## src/rtl/fetch_pc_unit.sv

```systemverilog
// Instruction-fetch stage: owns the PC, issues variable-latency instruction reads,
// loads IF/ID, redirects on ID-stage mispredicts and keeps fetch/mispredict counters.
module fetch_pc_unit #(
  parameter int                   WORD_SIZE = 16,
  parameter logic [WORD_SIZE-1:0] RESET_PC  = '0
) (
  input  logic                 clk,
  input  logic                 reset_n,
  output logic [WORD_SIZE-1:0] PC,
  input  logic [WORD_SIZE-1:0] predicted_nextPC,
  output logic                 i_readM,
  output logic [WORD_SIZE-1:0] i_address,
  input  logic [WORD_SIZE-1:0] i_data,
  input  logic                 i_ready,
  input  logic                 stall,
  input  logic                 resolve_valid,
  input  logic [WORD_SIZE-1:0] resolved_PC,
  output logic [WORD_SIZE-1:0] IF_ID_PC,
  output logic [WORD_SIZE-1:0] IF_ID_inst,
  output logic [WORD_SIZE-1:0] IF_ID_pred_PC,
  output logic                 IF_ID_valid,
  output logic                 mispredict,
  output logic [15:0]          fetch_count,
  output logic [15:0]          mispredict_count
);

  typedef enum logic [1:0] {FETCH, HOLD, REDIRECT} state_t;

  state_t               state;
  logic [WORD_SIZE-1:0] buf_pc;
  logic [WORD_SIZE-1:0] buf_inst;
  logic [WORD_SIZE-1:0] buf_pred;

  // A stalled ID stage cannot act on its resolution, so stall masks the redirect.
  assign mispredict = resolve_valid & IF_ID_valid & ~stall & (resolved_PC != IF_ID_pred_PC);
  assign i_readM    = (state == FETCH);
  assign i_address  = PC;

  always_ff @(posedge clk or negedge reset_n) begin
    if (!reset_n) begin
      state            <= FETCH;
      PC               <= RESET_PC;
      IF_ID_PC         <= '0;
      IF_ID_inst       <= '0;
      IF_ID_pred_PC    <= '0;
      IF_ID_valid      <= 1'b0;
      buf_pc           <= '0;
      buf_inst         <= '0;
      buf_pred         <= '0;
      fetch_count      <= '0;
      mispredict_count <= '0;
    end else if (mispredict) begin
      PC          <= resolved_PC;
      IF_ID_valid <= 1'b0;
      state       <= REDIRECT;
      if (mispredict_count != 16'hFFFF)
        mispredict_count <= mispredict_count + 16'd1;
    end else begin
      case (state)
        FETCH: begin
          if (i_ready && !stall) begin
            IF_ID_PC      <= PC;
            IF_ID_inst    <= i_data;
            IF_ID_pred_PC <= predicted_nextPC;
            IF_ID_valid   <= 1'b1;
            PC            <= predicted_nextPC;
            if (fetch_count != 16'hFFFF)
              fetch_count <= fetch_count + 16'd1;
          end else if (i_ready) begin
            buf_pc   <= PC;
            buf_inst <= i_data;
            buf_pred <= predicted_nextPC;
            state    <= HOLD;
          end else if (!stall) begin
            IF_ID_valid <= 1'b0;
          end
        end
        HOLD: begin
          if (!stall) begin
            IF_ID_PC      <= buf_pc;
            IF_ID_inst    <= buf_inst;
            IF_ID_pred_PC <= buf_pred;
            IF_ID_valid   <= 1'b1;
            PC            <= buf_pred;
            state         <= FETCH;
            if (fetch_count != 16'hFFFF)
              fetch_count <= fetch_count + 16'd1;
          end
        end
        // One request-free cycle lets memory drop the read aimed at the old PC.
        REDIRECT: state <= FETCH;
        default:  state <= FETCH;
      endcase
    end
  end

endmodule

```

## config.mk

```make
export PLATFORM = ihp-sg13g2
export DESIGN_NAME = fetch_pc_unit
export DESIGN_NICKNAME = d
export VERILOG_FILES = /design/src/rtl/fetch_pc_unit.sv
export SDC_FILE = /design/constraint.sdc
export NUM_CORES = 1
export LEC_CHECK = 0
export ABC_AREA = 1
export BUFFER_PORTS_ARGS = -buffer_cell sg13g2_buf_4
export CAP_MARGIN = 20
export CORE_AREA = 20 20 214 217
export CTS_CLUSTER_SIZE = 8
export DETAILED_ROUTE_END_ITERATION = 6
export DIE_AREA = 0 0 234 237
export GPL_TIMING_DRIVEN = 0
export PLACE_DENSITY = 0.61
export SYNTH_ARGS = -nofsm -noshare
export SYNTH_HDL_FRONTEND = slang
export SYNTH_SLANG_ARGS = --single-unit
```

## constraint.sdc

```tcl
create_clock -name clk -period 2.11 [get_ports clk]
set_input_delay 0.3165 -clock clk [delete_from_list [all_inputs] [get_ports clk]]
set_output_delay 0.3165 -clock clk [all_outputs]
set_load 0.02 [all_outputs]
```

Yosys cells after proc, flatten, opt, wreduce, memory -nomap -nowiden
Index checks and enable logic that the tools add are counted.
{ "word_totals": {"elab_cells": 67, "input_bits": 53, "output_inout_bits": 115, "register_bits": 147} }
{ "op_classes": {"add_sub_neg": 2, "eq_ne": 12, "n_reduce_logical": 11, "n_mux": 25, "bitwise": 6} }
{ "ops": {"columns": ["cell", "n"], "rows": [
  ["two-way mux 16 bit", 10],
  ["one-hot mux 16 bit (2 select lines)", 4],
  ["adder 16 x 1 -> 16 bit, second input constant", 2],
  ["inequality test 16 bit, second input constant", 2],
  ["inequality test 16 bit", 1],
  ["AND reduction 4 bit", 3],
  ["two-way mux 2 bit", 4],
  ["inequality test 4 x 2 -> 1 bit, second input constant", 2],
  ["inequality test 3 x 1 -> 1 bit, second input constant", 2],
  ["inequality test 3 bit, second input constant", 2],
  ["AND reduction 3 bit", 2],
  ["two-way mux 1 bit", 5],
  ["one-hot mux 2 bit (2 select lines)", 1],
  ["AND 1 bit", 3],
  ["inverter 1 bit", 3],
  ["nonzero test 3 bit", 1],
  ["== test 2 x 1 -> 1 bit, second input constant", 1],
  ["logical NOT 2 bit", 1],
  ["inequality test 2 x 1 -> 1 bit, second input constant", 1],
  ["inequality test 2 bit, second input constant", 1],
  ["one-hot mux 1 bit (2 select lines)", 1],
  ["AND reduction 2 bit", 1],
  ["nonzero test 2 bit", 1],
  ["logical AND 1 bit", 1],
  ["logical NOT 1 bit", 1]
]} }

Depth between registers and ports, before layout
Gate-level depths: netlist of run 1.
{ "logic_depth": {"depth_word": 5, "ltp_mapped": 16, "mapped_depth_nobuf": 14} }

Least setup slack after synthesis of run 1
OpenSTA, ideal clock, no wires.
{ "synth_path": {"path_kind": "register to register", "start": "register fetch_count[0]", "end": "register fetch_count[9]", "path_stages_with_launch": 17, "required_time_ns": 1.992, "slack_ns": 0.384, "n_path_buf": 2, "synth_period_minus_slack_ns": 1.726, "arrival_time_ns": 1.608, "setup_ns": 0.118, "path_cell_list": "dfrbpq_1 nand2_2 nor2b_1 nand2_1 nor2b_2 nand2_1 nor2b_2 nand2_1 nor2b_2 nand4_1 nor2b_1 nand3_1 buf_2 nand2_2 buf_8 nand2_1 nand2_1"} }
{ "synth_via": {"elab_chain_cells": 4, "elab_cells_between_ends": 6, "classes_between": "add/sub (1); eq/ne (1); mux (4)"} }
{ "synth_rtl": {"columns": ["item", "line", "text"], "rows": [
  ["start, declared", "23", "output logic [15:0] fetch_count,"],
  ["start signal, assigned", "68", "fetch_count <= fetch_count + 16'd1;"],
  ["start signal, assigned", "87", "fetch_count <= fetch_count + 16'd1;"],
  ["adder 16 x 1 -> 16 bit / inequality test 16 bit (equally long branches)", null, null],
  ["two-way mux 16 bit (*)", "67, 86", null],
  ["two-way mux 16 bit (on tied branches)", "79, 61", null],
  ["one-hot mux 16 bit (2 select lines) (*)", "59", "case (state)"]
]} }
Mark *: on every way between the ends. The rest lies on a longest branch, timed or not. The select of a mux whose other input is x is not followed.
A chain may end at the register's enable or synchronous reset.

Worst setup path after layout of run 1
{ "layout_path": {"start": "register IF_ID_pred_PC[15]", "end": "output port mispredict"} }
{ "layout_via": {"elab_chain_cells": 2} }
{ "layout_rtl": {"columns": ["item", "line", "text"], "rows": [
  ["start, declared", "20", "output logic [WORD_SIZE-1:0] IF_ID_pred_PC,"],
  ["start signal, assigned", "64", "IF_ID_pred_PC <= predicted_nextPC;"],
  ["start signal, assigned", "82", "IF_ID_pred_PC <= buf_pred;"],
  ["inequality test 16 bit", "35", "assign mispredict = resolve_valid & IF_ID_valid & ~stall & (resolved_PC != IF_ID_pred_PC);"],
  ["AND 1 bit", "35", null],
  ["end, declared", "22", "output logic mispredict,"]
]} }
No other way between the ends.

==> results.py, run 1 <==
metrics = {
    "outcome": {
        "status": "complete, but fails checks",
        "violations": "fanout limit",
    },
    "clock_tree": {
        "insertion_delay_ps": 370,
        "clock_tree.root_cell": "buf_8",
        "cts-hold-fix-buffers": 0,
        "htreeDepth": 5,
        "clkTransAtPathRegs_ps": 30,
        "cts_sinks": 147,
        "clockBufferDepth": 3,
        "cts_tree": "done",
        "cts-buffers-inserted": 49,
    },
    "critical_path": {
        "cp-end-kind": "primary output",
        "worst-path-buf-inv": 6,
        "reg2regPathDepth": 14,
        "rrSetupSlack_ps": 160,
        "r2r-end": "buf_inst[7]",
        "critical_path_arrival_ps": 1670,
        "cp.required_ps": 1790,
        "path_class": "reg -> out",
        "r2r_start": "IF_ID_pred_PC[15]",
        "max_stage_delay_ps": 220,
        "cp-start-kind": "register",
        "path_delay_family": "buffers and inverters",
        "cp_slowest_cell": "nand4_1",
        "path_cells": "xnor2_1, nand4_1, nor2_1, and2_2, nor2b_1, buf_8, buf_2, buf_8, buf_8, buf_8, buf_4",
        "worst-path-stages": 11,
        "crit_top_cell": "buf_8",
        "worst-path-max-fanout": 8,
    },
    "power_and_ir_drop": {
        "intPower_w": 0.008247,
        "seq_power_share_pct": 47.8,
        "clkPwrFrac_pct": 29.9,
        "p_per_area_nw_per_um2": 621.3,
        "power_frac_comb_pct": 22.3,
        "peakVddDrop_v": 0.02801,
        "swShare_pct": 24.65,
        "p_leak_nw": 1353,
        "p_sw_w": 0.002698,
    },
    "layout": {
        "finalNetCount": 1161,
        "layout-drive-gt1-share_pct": 23.15,
        "stdcell_count": 1119,
        "syn2layout_area_growth_pct": 36.22,
        "n_fill_cell": 2239,
        "diodes": 0,
        "final_cell_area_um2": 17620,
    },
    "sta": {
        "hold_viol": 0,
        "max-slew-margin-rel_pct": 89.60,
        "fmax_ghz": 0.5033,
        "tns_ps": 0,
        "drv_fanout": 1,
        "finalMaxSlewViolations": 0,
        "clock_skew_ps": 11.81,
        "setup_viol": 0,
        "finalCritPeriodShare_pct": 94.16,
        "period_needed_ps": 1987,
        "worstMarginPinSlew_ps": 260.8,
    },
    "worst_hold_path": {
        "hold_path_depth": 3,
        "hold_end": "buf_inst[15]",
        "hp-start": "i_data[15]",
        "hold_class": "in -> reg",
    },
    "die": {
        "die_area_um2": 55460,
        "die_y_um": 237,
        "taps": 0,
        "rows": 51,
        "io_pins": 168,
        "die_w_um": 234,
        "initial_utilization_pct": 34.68,
        "design.core.area_um2": 37290,
    },
    "yosys": {
        "syn_inst": 810,
        "ys_seq_area_share_pct": 55.68,
        "post-synth-top-area-cell": "dfrbpq_1",
        "yosysWarnings": 1,
        "synth_nets": 863,
        "syn_area_per_cell_um2": 15.97,
        "yosys-top-cells-area": "dfrbpq_1 56%, nand2_1 6.6%, o21ai_1 6.2%",
        "syn_area_um2": 12930,
        "synth_top_area_share_pct": 55.68,
        "ys_ff_latch": 147,
        "synth.distinct_cells": 26,
    },
    "place": {
        "place_area_um2": 15850,
        "port_buffers": 167,
        "gp_congestion": 0.5213,
        "hpwl_mm": 26.38,
        "dp.cells": 1045,
    },
    "run": {
        "drv_cap": 0,
    },
    "drt": {
        "drcViolationCount": 0,
        "route.vias.total": 6286,
        "final_antenna_net_count": 0,
        "post_drt_wl_per_cell_um": 29.44,
        "via_per_inst": 5.618,
        "drt-initial-drc-count": 259,
        "finalWirelength_mm": 32.95,
        "firstDrtPassIters": 4,
    },
    "grt": {
        "antenna_found_initial": 0,
        "grt_usage_pct": 7.972,
        "grt_pass1_vias": 6687,
        "grt_pass1_wl_mm": 49.35,
        "grt_max_degree": 17,
        "grt_overflow": 0,
    },
}
## sequential cells by signal, summed over array words and instances (netlist names)
signal,flops
state,2
mispredict_count,16
buf_pc,16
fetch_count,16
buf_inst,16
IF_ID_PC,16
IF_ID_valid,1
PC,16
buf_pred,16
IF_ID_inst,16
IF_ID_pred_PC,16
## synth_stat cells
| master | number |
|---|---|
| nand2_1 | 117 |
| xnor2_1 | 25 |
| nand2b_1 | 14 |
| nand4_1 | 7 |
| nand3_1 | 48 |
| xor2_1 | 9 |
| a22oi_1 | 2 |
| nor3_1 | 1 |
| nor2b_2 | 3 |
| a21oi_1 | 87 |
| nor2_2 | 1 |
| buf_1 | 57 |
| o21ai_1 | 88 |
| nor2b_1 | 11 |
| nand2_2 | 4 |
| buf_4 | 3 |
| nand3b_1 | 1 |
| nor3_2 | 3 |
| nor2_1 | 91 |
| buf_2 | 1 |
| dfrbpq_1 | 147 |
| inv_1 | 70 |
| buf_8 | 4 |
| and2_1 | 1 |
| mux2_1 | 14 |
| and3_1 | 1 |
## worst register-to-register path, stage delays in order, from the launching register on
cell and delay [ps]:
dfrbpq_2 210, xnor2_1 100, nand4_1 220, nor2_1 100, and2_2 120, nor2b_1 50, buf_8 80, nor2b_1 90
nand3_1 100, buf_2 130, buf_1 130, buf_4 130, buf_1 100, buf_1 160, a21oi_1 120
## cells by family after synthesis
group                  synth area share, %
AO/OA/AOI/OAI                        12.44
XOR/XNOR                             3.816
buffers and inverters                7.281
flip-flops                           55.68
multiplexers                         1.964
AND/OR/NAND/NOR                      18.81
## cell type report
type | count | area (um^2) | share of cell area [%]
flip-flops and latches | 147 | 7210 | 40.93
multi-input cells | 528 | 4806 | 27.28
repair buffers | 247 | 3065 | 17.39
clock buffers | 49 | 1504 | 8.538
plain buffers | 65 | 580.6 | 3.296
inverters | 70 | 381.0 | 2.163
clock inverters | 13 | 70.76 | 0.4016
## what timing repair did
| action | in CTS | in global routing |
|---|---|---|
| pin swaps | 4 | 7 |
| setup endpoints to repair | 47 | 75 |
| resized for setup | 10 | 20 |
| setup buffers | 3 | 9 |
## how the worst max path moves through the flow
stage	from	end
final	IF_ID_pred_PC[15]	mispredict
after global routing	fetch_count[1]	fetch_count[7]
after CTS	IF_ID_pred_PC[5]	mispredict
after detailed placement	resolved_PC[6]	buf_pred[6]
after global placement	resolved_PC[14]	buf_pred[7]
after floorplan	fetch_count[0]	fetch_count[9]
## power by group through the flow
stage	Clock, W	Combinational (W)	Sequential [W]
finish	0.00327	0.00244	0.00523
global route	0.00344	0.00268	0.00531
global placement	0	0.00238	0.00524
floorplan	0	0.000917	0.00542
detailed placement	0	0.00246	0.00526
CTS	0.00330	0.00247	0.00523
## cell usage in the layout (no fill, tap or decap), drive strengths merged
cell type and n:
buf 361, dfrbpq 147, nand2 121, nor2 92, o21ai 88, a21oi 87, inv 83, nand3 48
xnor2 25, nand2b 14, mux2 14, nor2b 14, xor2 9, nand4 7, nor3 4, a22oi 2
and2 1, and3 1, nand3b 1
## through the flow
stage	worst slack, ps	utilization [%]	hold slack [ps]	total power [W]
after floorplan	383.9	-	269.2	0.006336
after global placement	-10.31	41.18	278.5	0.007626
after detailed placement	-239.2	42.50	282.8	0.007717
after CTS	6.921	46.88	97.23	0.01101
after global routing	-4.383	47.24	77.39	0.01143
final	123.2	47.24	124.6	0.01095
## routing by layer
metal	up-vias	routed length, um	global-route usage, %
Metal1	3353	-	-
Metal2	2859	17380	19.38
Metal3	74	15170	13.20
Metal4	0	395	0
Metal5	-	0	0
No activity file was read; power rests on OpenSTA's default activity.
==> inputs of run 2 (changes only) <==
- CORE_AREA: 20 20 214 217 -> 20 20 175 178
- DIE_AREA: 0 0 234 237 -> 0 0 195 198
- PLACE_DENSITY: 0.61 -> 0.87
==> run 2 against run 1 <==
- critical endpoint is now fetch_count[4]
- clock skew decreased by 2.6 ps
- via count increased by 4.9%
- critical path depth rose by 7
- combinational power hardly changed
- the run still ends with fanout limit unresolved
- non-clock buffer count is 3 lower
- die area down 30%
==> results.py, run 2 (synthesis results as in run 1) <==
metrics = {
    "outcome": {
        "status": "complete, but fails checks",
        "violations": "fanout limit",
    },
    "sta": {
        "finalMaxSlewViolations": 0,
        "hold_viol": 0,
        "finalCritPeriodShare_pct": 91.99,
        "fmax_ghz": 0.5152,
        "setup_viol": 0,
        "period_needed_ps": 1941,
        "max-slew-margin-rel_pct": 89.07,
        "drv_fanout": 1,
        "fin_ws_ps": 169.0,
        "worstMarginPinSlew_ps": 274.0,
        "rsz0062_at_grt": "no",
        "clock_skew_ps": 9.209,
    },
    "layout": {
        "syn2layout_area_growth_pct": 35.56,
        "regArea_um2": 7201,
        "layout_common_cells": "171 x buf_4, 147 x dfrbpq_1, 122 x buf_1",
        "finalNetCount": 1158,
        "n_fill_cell": 1033,
        "diodes": 0,
        "layout_commonest_cell": "buf_4",
        "final_cell_area_um2": 17530,
        "layout-drive-gt1-share_pct": 22.49,
        "multi_input_area_um2": 4805,
    },
    "power_and_ir_drop": {
        "clkPwrFrac_pct": 29.9,
        "p_per_area_nw_per_um2": 625.4,
        "power_frac_comb_pct": 22.4,
        "p_sw_w": 0.002732,
        "peakVddDrop_v": 0.006912,
        "seq_power_share_pct": 47.7,
        "p_leak_nw": 558.4,
        "swShare_pct": 24.92,
        "intPower_w": 0.008232,
    },
    "clock_tree": {
        "cts-buffers-inserted": 49,
        "clock_tree.root_cell": "buf_8",
        "htreeDepth": 5,
        "clockBufferDepth": 3,
        "insertion_delay_ps": 370,
        "clkTransAtPathRegs_ps": 20,
        "cts_sinks": 147,
        "cts_tree": "done",
        "cts-hold-fix-buffers": 0,
    },
    "die": {
        "die_y_um": 198,
        "die_w_um": 195,
        "io_pins": 168,
        "die_area_um2": 38610,
        "design.core.area_um2": 23950,
        "initial_utilization_pct": 53.99,
        "taps": 0,
        "rows": 41,
    },
    "critical_path": {
        "path_class": "reg -> reg",
        "cp-start-kind": "register",
        "cp_slowest_cell": "dfrbpq_1",
        "cp-end-kind": "register",
        "path_cells": "nand2_2, nor2b_2, nand2_2, nor2b_2, nand2_2, nor2b_2, nand2_1, nor2b_2, nand4_1, buf_2, nor2b_2, nand3_1, buf_2, nand2_2, buf_8, buf_2, nand2_1, nand2_1",
        "crit_top_cell": "nor2b_2",
        "worst-path-buf-inv": 4,
        "max_stage_delay_ps": 240,
        "path_delay_family": "simple AND/OR/NAND/NOR gates",
        "rrSetupSlack_ps": 170,
        "critical_path_arrival_ps": 2190,
        "worst-path-max-fanout": 8,
        "r2r_start": "fetch_count[0]",
        "cp.required_ps": 2360,
        "r2r-end": "fetch_count[4]",
        "reg2regPathDepth": 18,
    },
    "drt": {
        "post_drt_wl_per_cell_um": 28.67,
        "firstDrtPassIters": 4,
        "via_per_inst": 5.908,
        "drt-initial-drc-count": 428,
        "finalWirelength_mm": 31.99,
        "route.vias.total": 6593,
        "routed-wl-metal4_mm": 1.081,
        "top_layer": "Metal5",
        "route.metal3.wl_mm": 13.31,
        "final_antenna_net_count": 0,
        "drcViolationCount": 0,
        "wl_metal2_mm": 17.56,
    },
    "grt": {
        "grt_pass1_vias": 6608,
        "grt_overflow": 0,
        "grt_max_degree": 17,
        "antenna_found_initial": 0,
        "grt_pass1_wl_mm": 48.50,
        "grt_usage_pct": 11.03,
    },
    "worst_hold_path": {
        "hold_end": "buf_pred[6]",
        "hp-start": "predicted_nextPC[6]",
        "hold_path_depth": 3,
        "hold_class": "in -> reg",
    },
    "place": {
        "port_buffers": 167,
        "place_area_um2": 15850,
        "pre_cts_ws_ps": -165.7,
        "gp_congestion": 0.5445,
        "hpwl_mm": 24.34,
    },
    "run": {
        "drv_cap": 0,
    },
}
## run 2: cell types whose count changed in the layout (fill, tap and decap cells not counted), sizes merged
| cell | change |
|---|---|
| buf | -3 |
## run 2: repair_timing
action | in CTS | in global routing
cloned | 0 | 0
hold endpoints to repair | 0 | 0
endpoints found under the setup margin | 16 | 70
pin swaps | 1 | 3
gates resized for setup | 0 | 14
setup buffers | 2 | 6
## run 2: area by class of cell
class                   instances  area share [%]
clock inverters                13          0.4036
plain buffers                  65           3.208
repair buffers                244           17.16
multi-input cells             528           27.40
flip-flops and latches        147           41.07
clock buffers                  49           8.579
inverters                      70           2.173
## run 2: worst max path at each step
stage | from | endpoint | slack [ps] | cells after the start
4_1_cts | fetch_count[0] | fetch_count[3] | 2 | 17
2_1_floorplan | fetch_count[0] | fetch_count[9] | 380 | 16
6_report | fetch_count[0] | fetch_count[4] | 170 | 18
5_1_grt | fetch_count[0] | fetch_count[3] | 3 | 18
3_3_place_gp | resolved_PC[2] | buf_pred[12] | 40 | 13
3_5_place_dp | resolved_PC[2] | buf_pred[11] | -170 | 15
## run 2: per-stage QoR
stage          TNS, ps  power (W)  instances  util (%)  hold WS, ps
2_1_floorplan        0   0.006336        810         -        269.2
3_3_place_gp         0   0.007537        977     64.11        278.2
3_5_place_dp     -4107   0.007681       1045     66.17        283.2
4_1_cts              0    0.01097       1109     72.84        107.1
5_1_grt              0    0.01137       1116     73.19        100.4
6_report             0    0.01097       1116     73.19        130.0
## run 2: worst reg2reg max path, stage by stage (launching register included)
cell,delay (ps)
dfrbpq_1,240
nand2_2,80
nor2b_2,80
nand2_2,80
nor2b_2,80
nand2_2,80
nor2b_2,70
nand2_1,100
nor2b_2,110
nand4_1,110
buf_2,110
nor2b_2,80
nand3_1,80
buf_2,110
nand2_2,70
buf_8,90
buf_2,120
nand2_1,70
nand2_1,50
## run 2: layer usage
metal / up-vias / GRT usage (%)
Metal1: 3346 / -
Metal2: 3076 / 29.36
Metal3: 164 / 16.28
Metal4: 7 / 0.1280
Metal5: - / 0
## run 2: power by group through the flow
stage               sequential [W]  clock, W  combinational [W]
global route               0.00530   0.00342            0.00265
floorplan                  0.00542         0           0.000917
CTS                        0.00523   0.00328            0.00246
global placement           0.00522         0            0.00231
detailed placement         0.00525         0            0.00243
finish                     0.00523   0.00328            0.00245
==> inputs of run 3 (changes only) <==
- GPL_TIMING_DRIVEN: 0 -> not set
==> run 3 against run 2 <==
- the flow still finishes with violations (fanout limit)
- cell area decreased by 2.0%
- clock power shrank 2%
- count of clock-buffer cells in the layout stayed put
- total power decreased by 1.9%
- critical path depth shrank 3
- core utilization decreased by 1.5 points
- combinational power is 7% lower
- sequential share of layout area rose by 0.85 points
- die area is the same
- worst hold slack got worse by 7.2 ps
- non-clock buffer count down 38
==> results.py, run 3 (synthesis results as in run 1) <==
metrics = {
    "sta": {
        "clock_skew_ps": 22.92,
        "setup_viol": 0,
        "worstMarginPinSlew_ps": 379.4,
        "drv_fanout": 1,
        "hold_viol": 0,
        "fmax_ghz": 0.5144,
        "max-slew-margin-rel_pct": 84.87,
        "finalCritPeriodShare_pct": 92.13,
        "finalMaxSlewViolations": 0,
        "period_needed_ps": 1944,
    },
    "critical_path": {
        "cp_slowest_cell": "dfrbpq_1",
        "max_stage_delay_ps": 230,
        "path_class": "reg -> reg",
        "cp.required_ps": 2360,
        "cp-start-kind": "register",
        "path_delay_family": "simple AND/OR/NAND/NOR gates",
        "path_cells": "nand2_2, nor2b_1, nand2_1, nor2b_2, nand2_1, nor2b_2, nand2_1, nor2b_2, nand4_1, nor2b_2, nand3_1, buf_2, buf_1, nand3_1, nand2_1",
        "cp-end-kind": "register",
        "worst-path-buf-inv": 2,
        "critical_path_arrival_ps": 2190,
        "worst-path-max-fanout": 8,
    },
    "clock_tree": {
        "cts_tree": "done",
        "htreeDepth": 5,
        "cts_setup_buffers": 0,
        "cts_resized": 0,
        "clockBufferDepth": 3,
        "cts-hold-fix-buffers": 0,
        "cts-buffers-inserted": 49,
        "cts_sinks": 147,
        "insertion_delay_ps": 380,
        "clock_tree.root_cell": "buf_8",
        "clkTransAtPathRegs_ps": 30,
    },
    "drt": {
        "finalWirelength_mm": 26.37,
        "via_per_inst": 5.574,
        "drt-initial-drc-count": 235,
        "post_drt_wl_per_cell_um": 24.46,
        "route.vias.total": 6009,
        "final_antenna_net_count": 0,
        "drcViolationCount": 0,
        "firstDrtPassIters": 4,
    },
    "die": {
        "initial_utilization_pct": 53.99,
        "design.core.area_um2": 23950,
        "taps": 0,
        "die_area_um2": 38610,
        "io_pins": 168,
        "rows": 41,
        "die_y_um": 198,
        "die_w_um": 195,
    },
    "layout": {
        "layout-drive-gt1-share_pct": 21.80,
        "diodes": 0,
        "layout_common_cells": "168 x buf_4, 147 x dfrbpq_1, 117 x nand2_1",
        "stdcell_count": 1078,
        "syn2layout_area_growth_pct": 32.81,
        "n_fill_cell": 1044,
        "layout_commonest_cell": "buf_4",
        "finalNetCount": 1120,
    },
    "grt": {
        "grt_usage_pct": 9.088,
        "grt_pass1_vias": 5962,
        "grt_overflow": 0,
        "grt_max_degree": 17,
        "grt_pass1_wl_mm": 40.44,
        "antenna_found_initial": 0,
    },
    "outcome": {
        "status": "complete, but fails checks",
        "violations": "fanout limit",
    },
    "place": {
        "dp.cells": 1016,
        "hpwl_mm": 20.56,
        "gp_congestion": 0.5463,
        "port_buffers": 167,
    },
    "power_and_ir_drop": {
        "power_frac_comb_pct": 21.3,
        "intPower_w": 0.008186,
        "clkPwrFrac_pct": 30.0,
        "power.total_w": 0.01076,
        "p_leak_nw": 578.5,
        "p_sw_w": 0.002573,
        "swShare_pct": 23.91,
        "p_per_area_nw_per_um2": 626.4,
        "seq_power_share_pct": 48.7,
        "peakVddDrop_v": 0.007277,
    },
    "run": {
        "drv_cap": 0,
    },
    "worst_hold_path": {
        "hold_class": "in -> reg",
    },
}
==> run 3: metal layers <==
layer	wire [um]	GRT usage [%]	vias up	share of wire, %
Metal4	730	0	2	2.8
Metal3	10900	13.35	111	41
Metal5	3	0	-	0.011
Metal2	14730	24.37	2631	56
Metal1	-	-	3265	-
==> run 3: layout make-up <==
type / instances / area (um^2) / share of cell area [%]
Inverter: 70 / 381.0 / 2.218
Timing Repair Buffer: 271 / 3226 / 18.78
Multi-Input combinational cell: 528 / 4794 / 27.91
Clock buffer: 49 / 1504 / 8.757
Clock inverter: 13 / 70.76 / 0.4120
Sequential cell: 147 / 7201 / 41.92
==> run 3: path summary, 6_finish.rpt <==
kind / startpoint / end / slack, ps / cells past startpoint
max: fetch_count[1] / fetch_count[3] / 170 / 15
min: i_data[3] / buf_inst[3] / 120 / 3
max reg2reg: fetch_count[1] / fetch_count[3] / 170 / 15
min reg2reg: buf_inst[3] / buf_inst[3] / 290 / 2
max in group asynchronous: reset_n / mispredict_count[10] / 1300 / 4
min in group asynchronous: reset_n / IF_ID_PC[5] / 270 / 2
==> run 3: tightest hold or removal path, cell delays in order <==
cell and delay (ps):
buf_4 60, nor2_1 60, a21oi_1 30
==> run 3: power groups by stage <==
stage | clock (W) | sequential [W] | combinational, W
6_report | 0.00323 | 0.00524 | 0.00229
5_1_grt | 0.00339 | 0.00531 | 0.00250
4_1_cts | 0.00325 | 0.00525 | 0.00232
3_5_place_dp | 0 | 0.00526 | 0.00231
3_3_place_gp | 0 | 0.00524 | 0.00225
2_1_floorplan | 0 | 0.00542 | 0.000917
==> run 3: stage by stage <==
stage          instance area (um^2)  hold WS [ps]  utilization (%)  setup TNS (ps)  setup WS, ps
3_5_place_dp                  15600         283.4            65.11               0         175.6
4_1_cts                       17170         108.8            71.69               0         141.8
3_3_place_gp                  15600         279.4            65.11               0         204.8
2_1_floorplan                 12930         269.2                -               0         383.9
5_1_grt                       17180         97.74            71.71          -1.316        -1.316
6_report                      17180         122.7            71.71               0         166.1
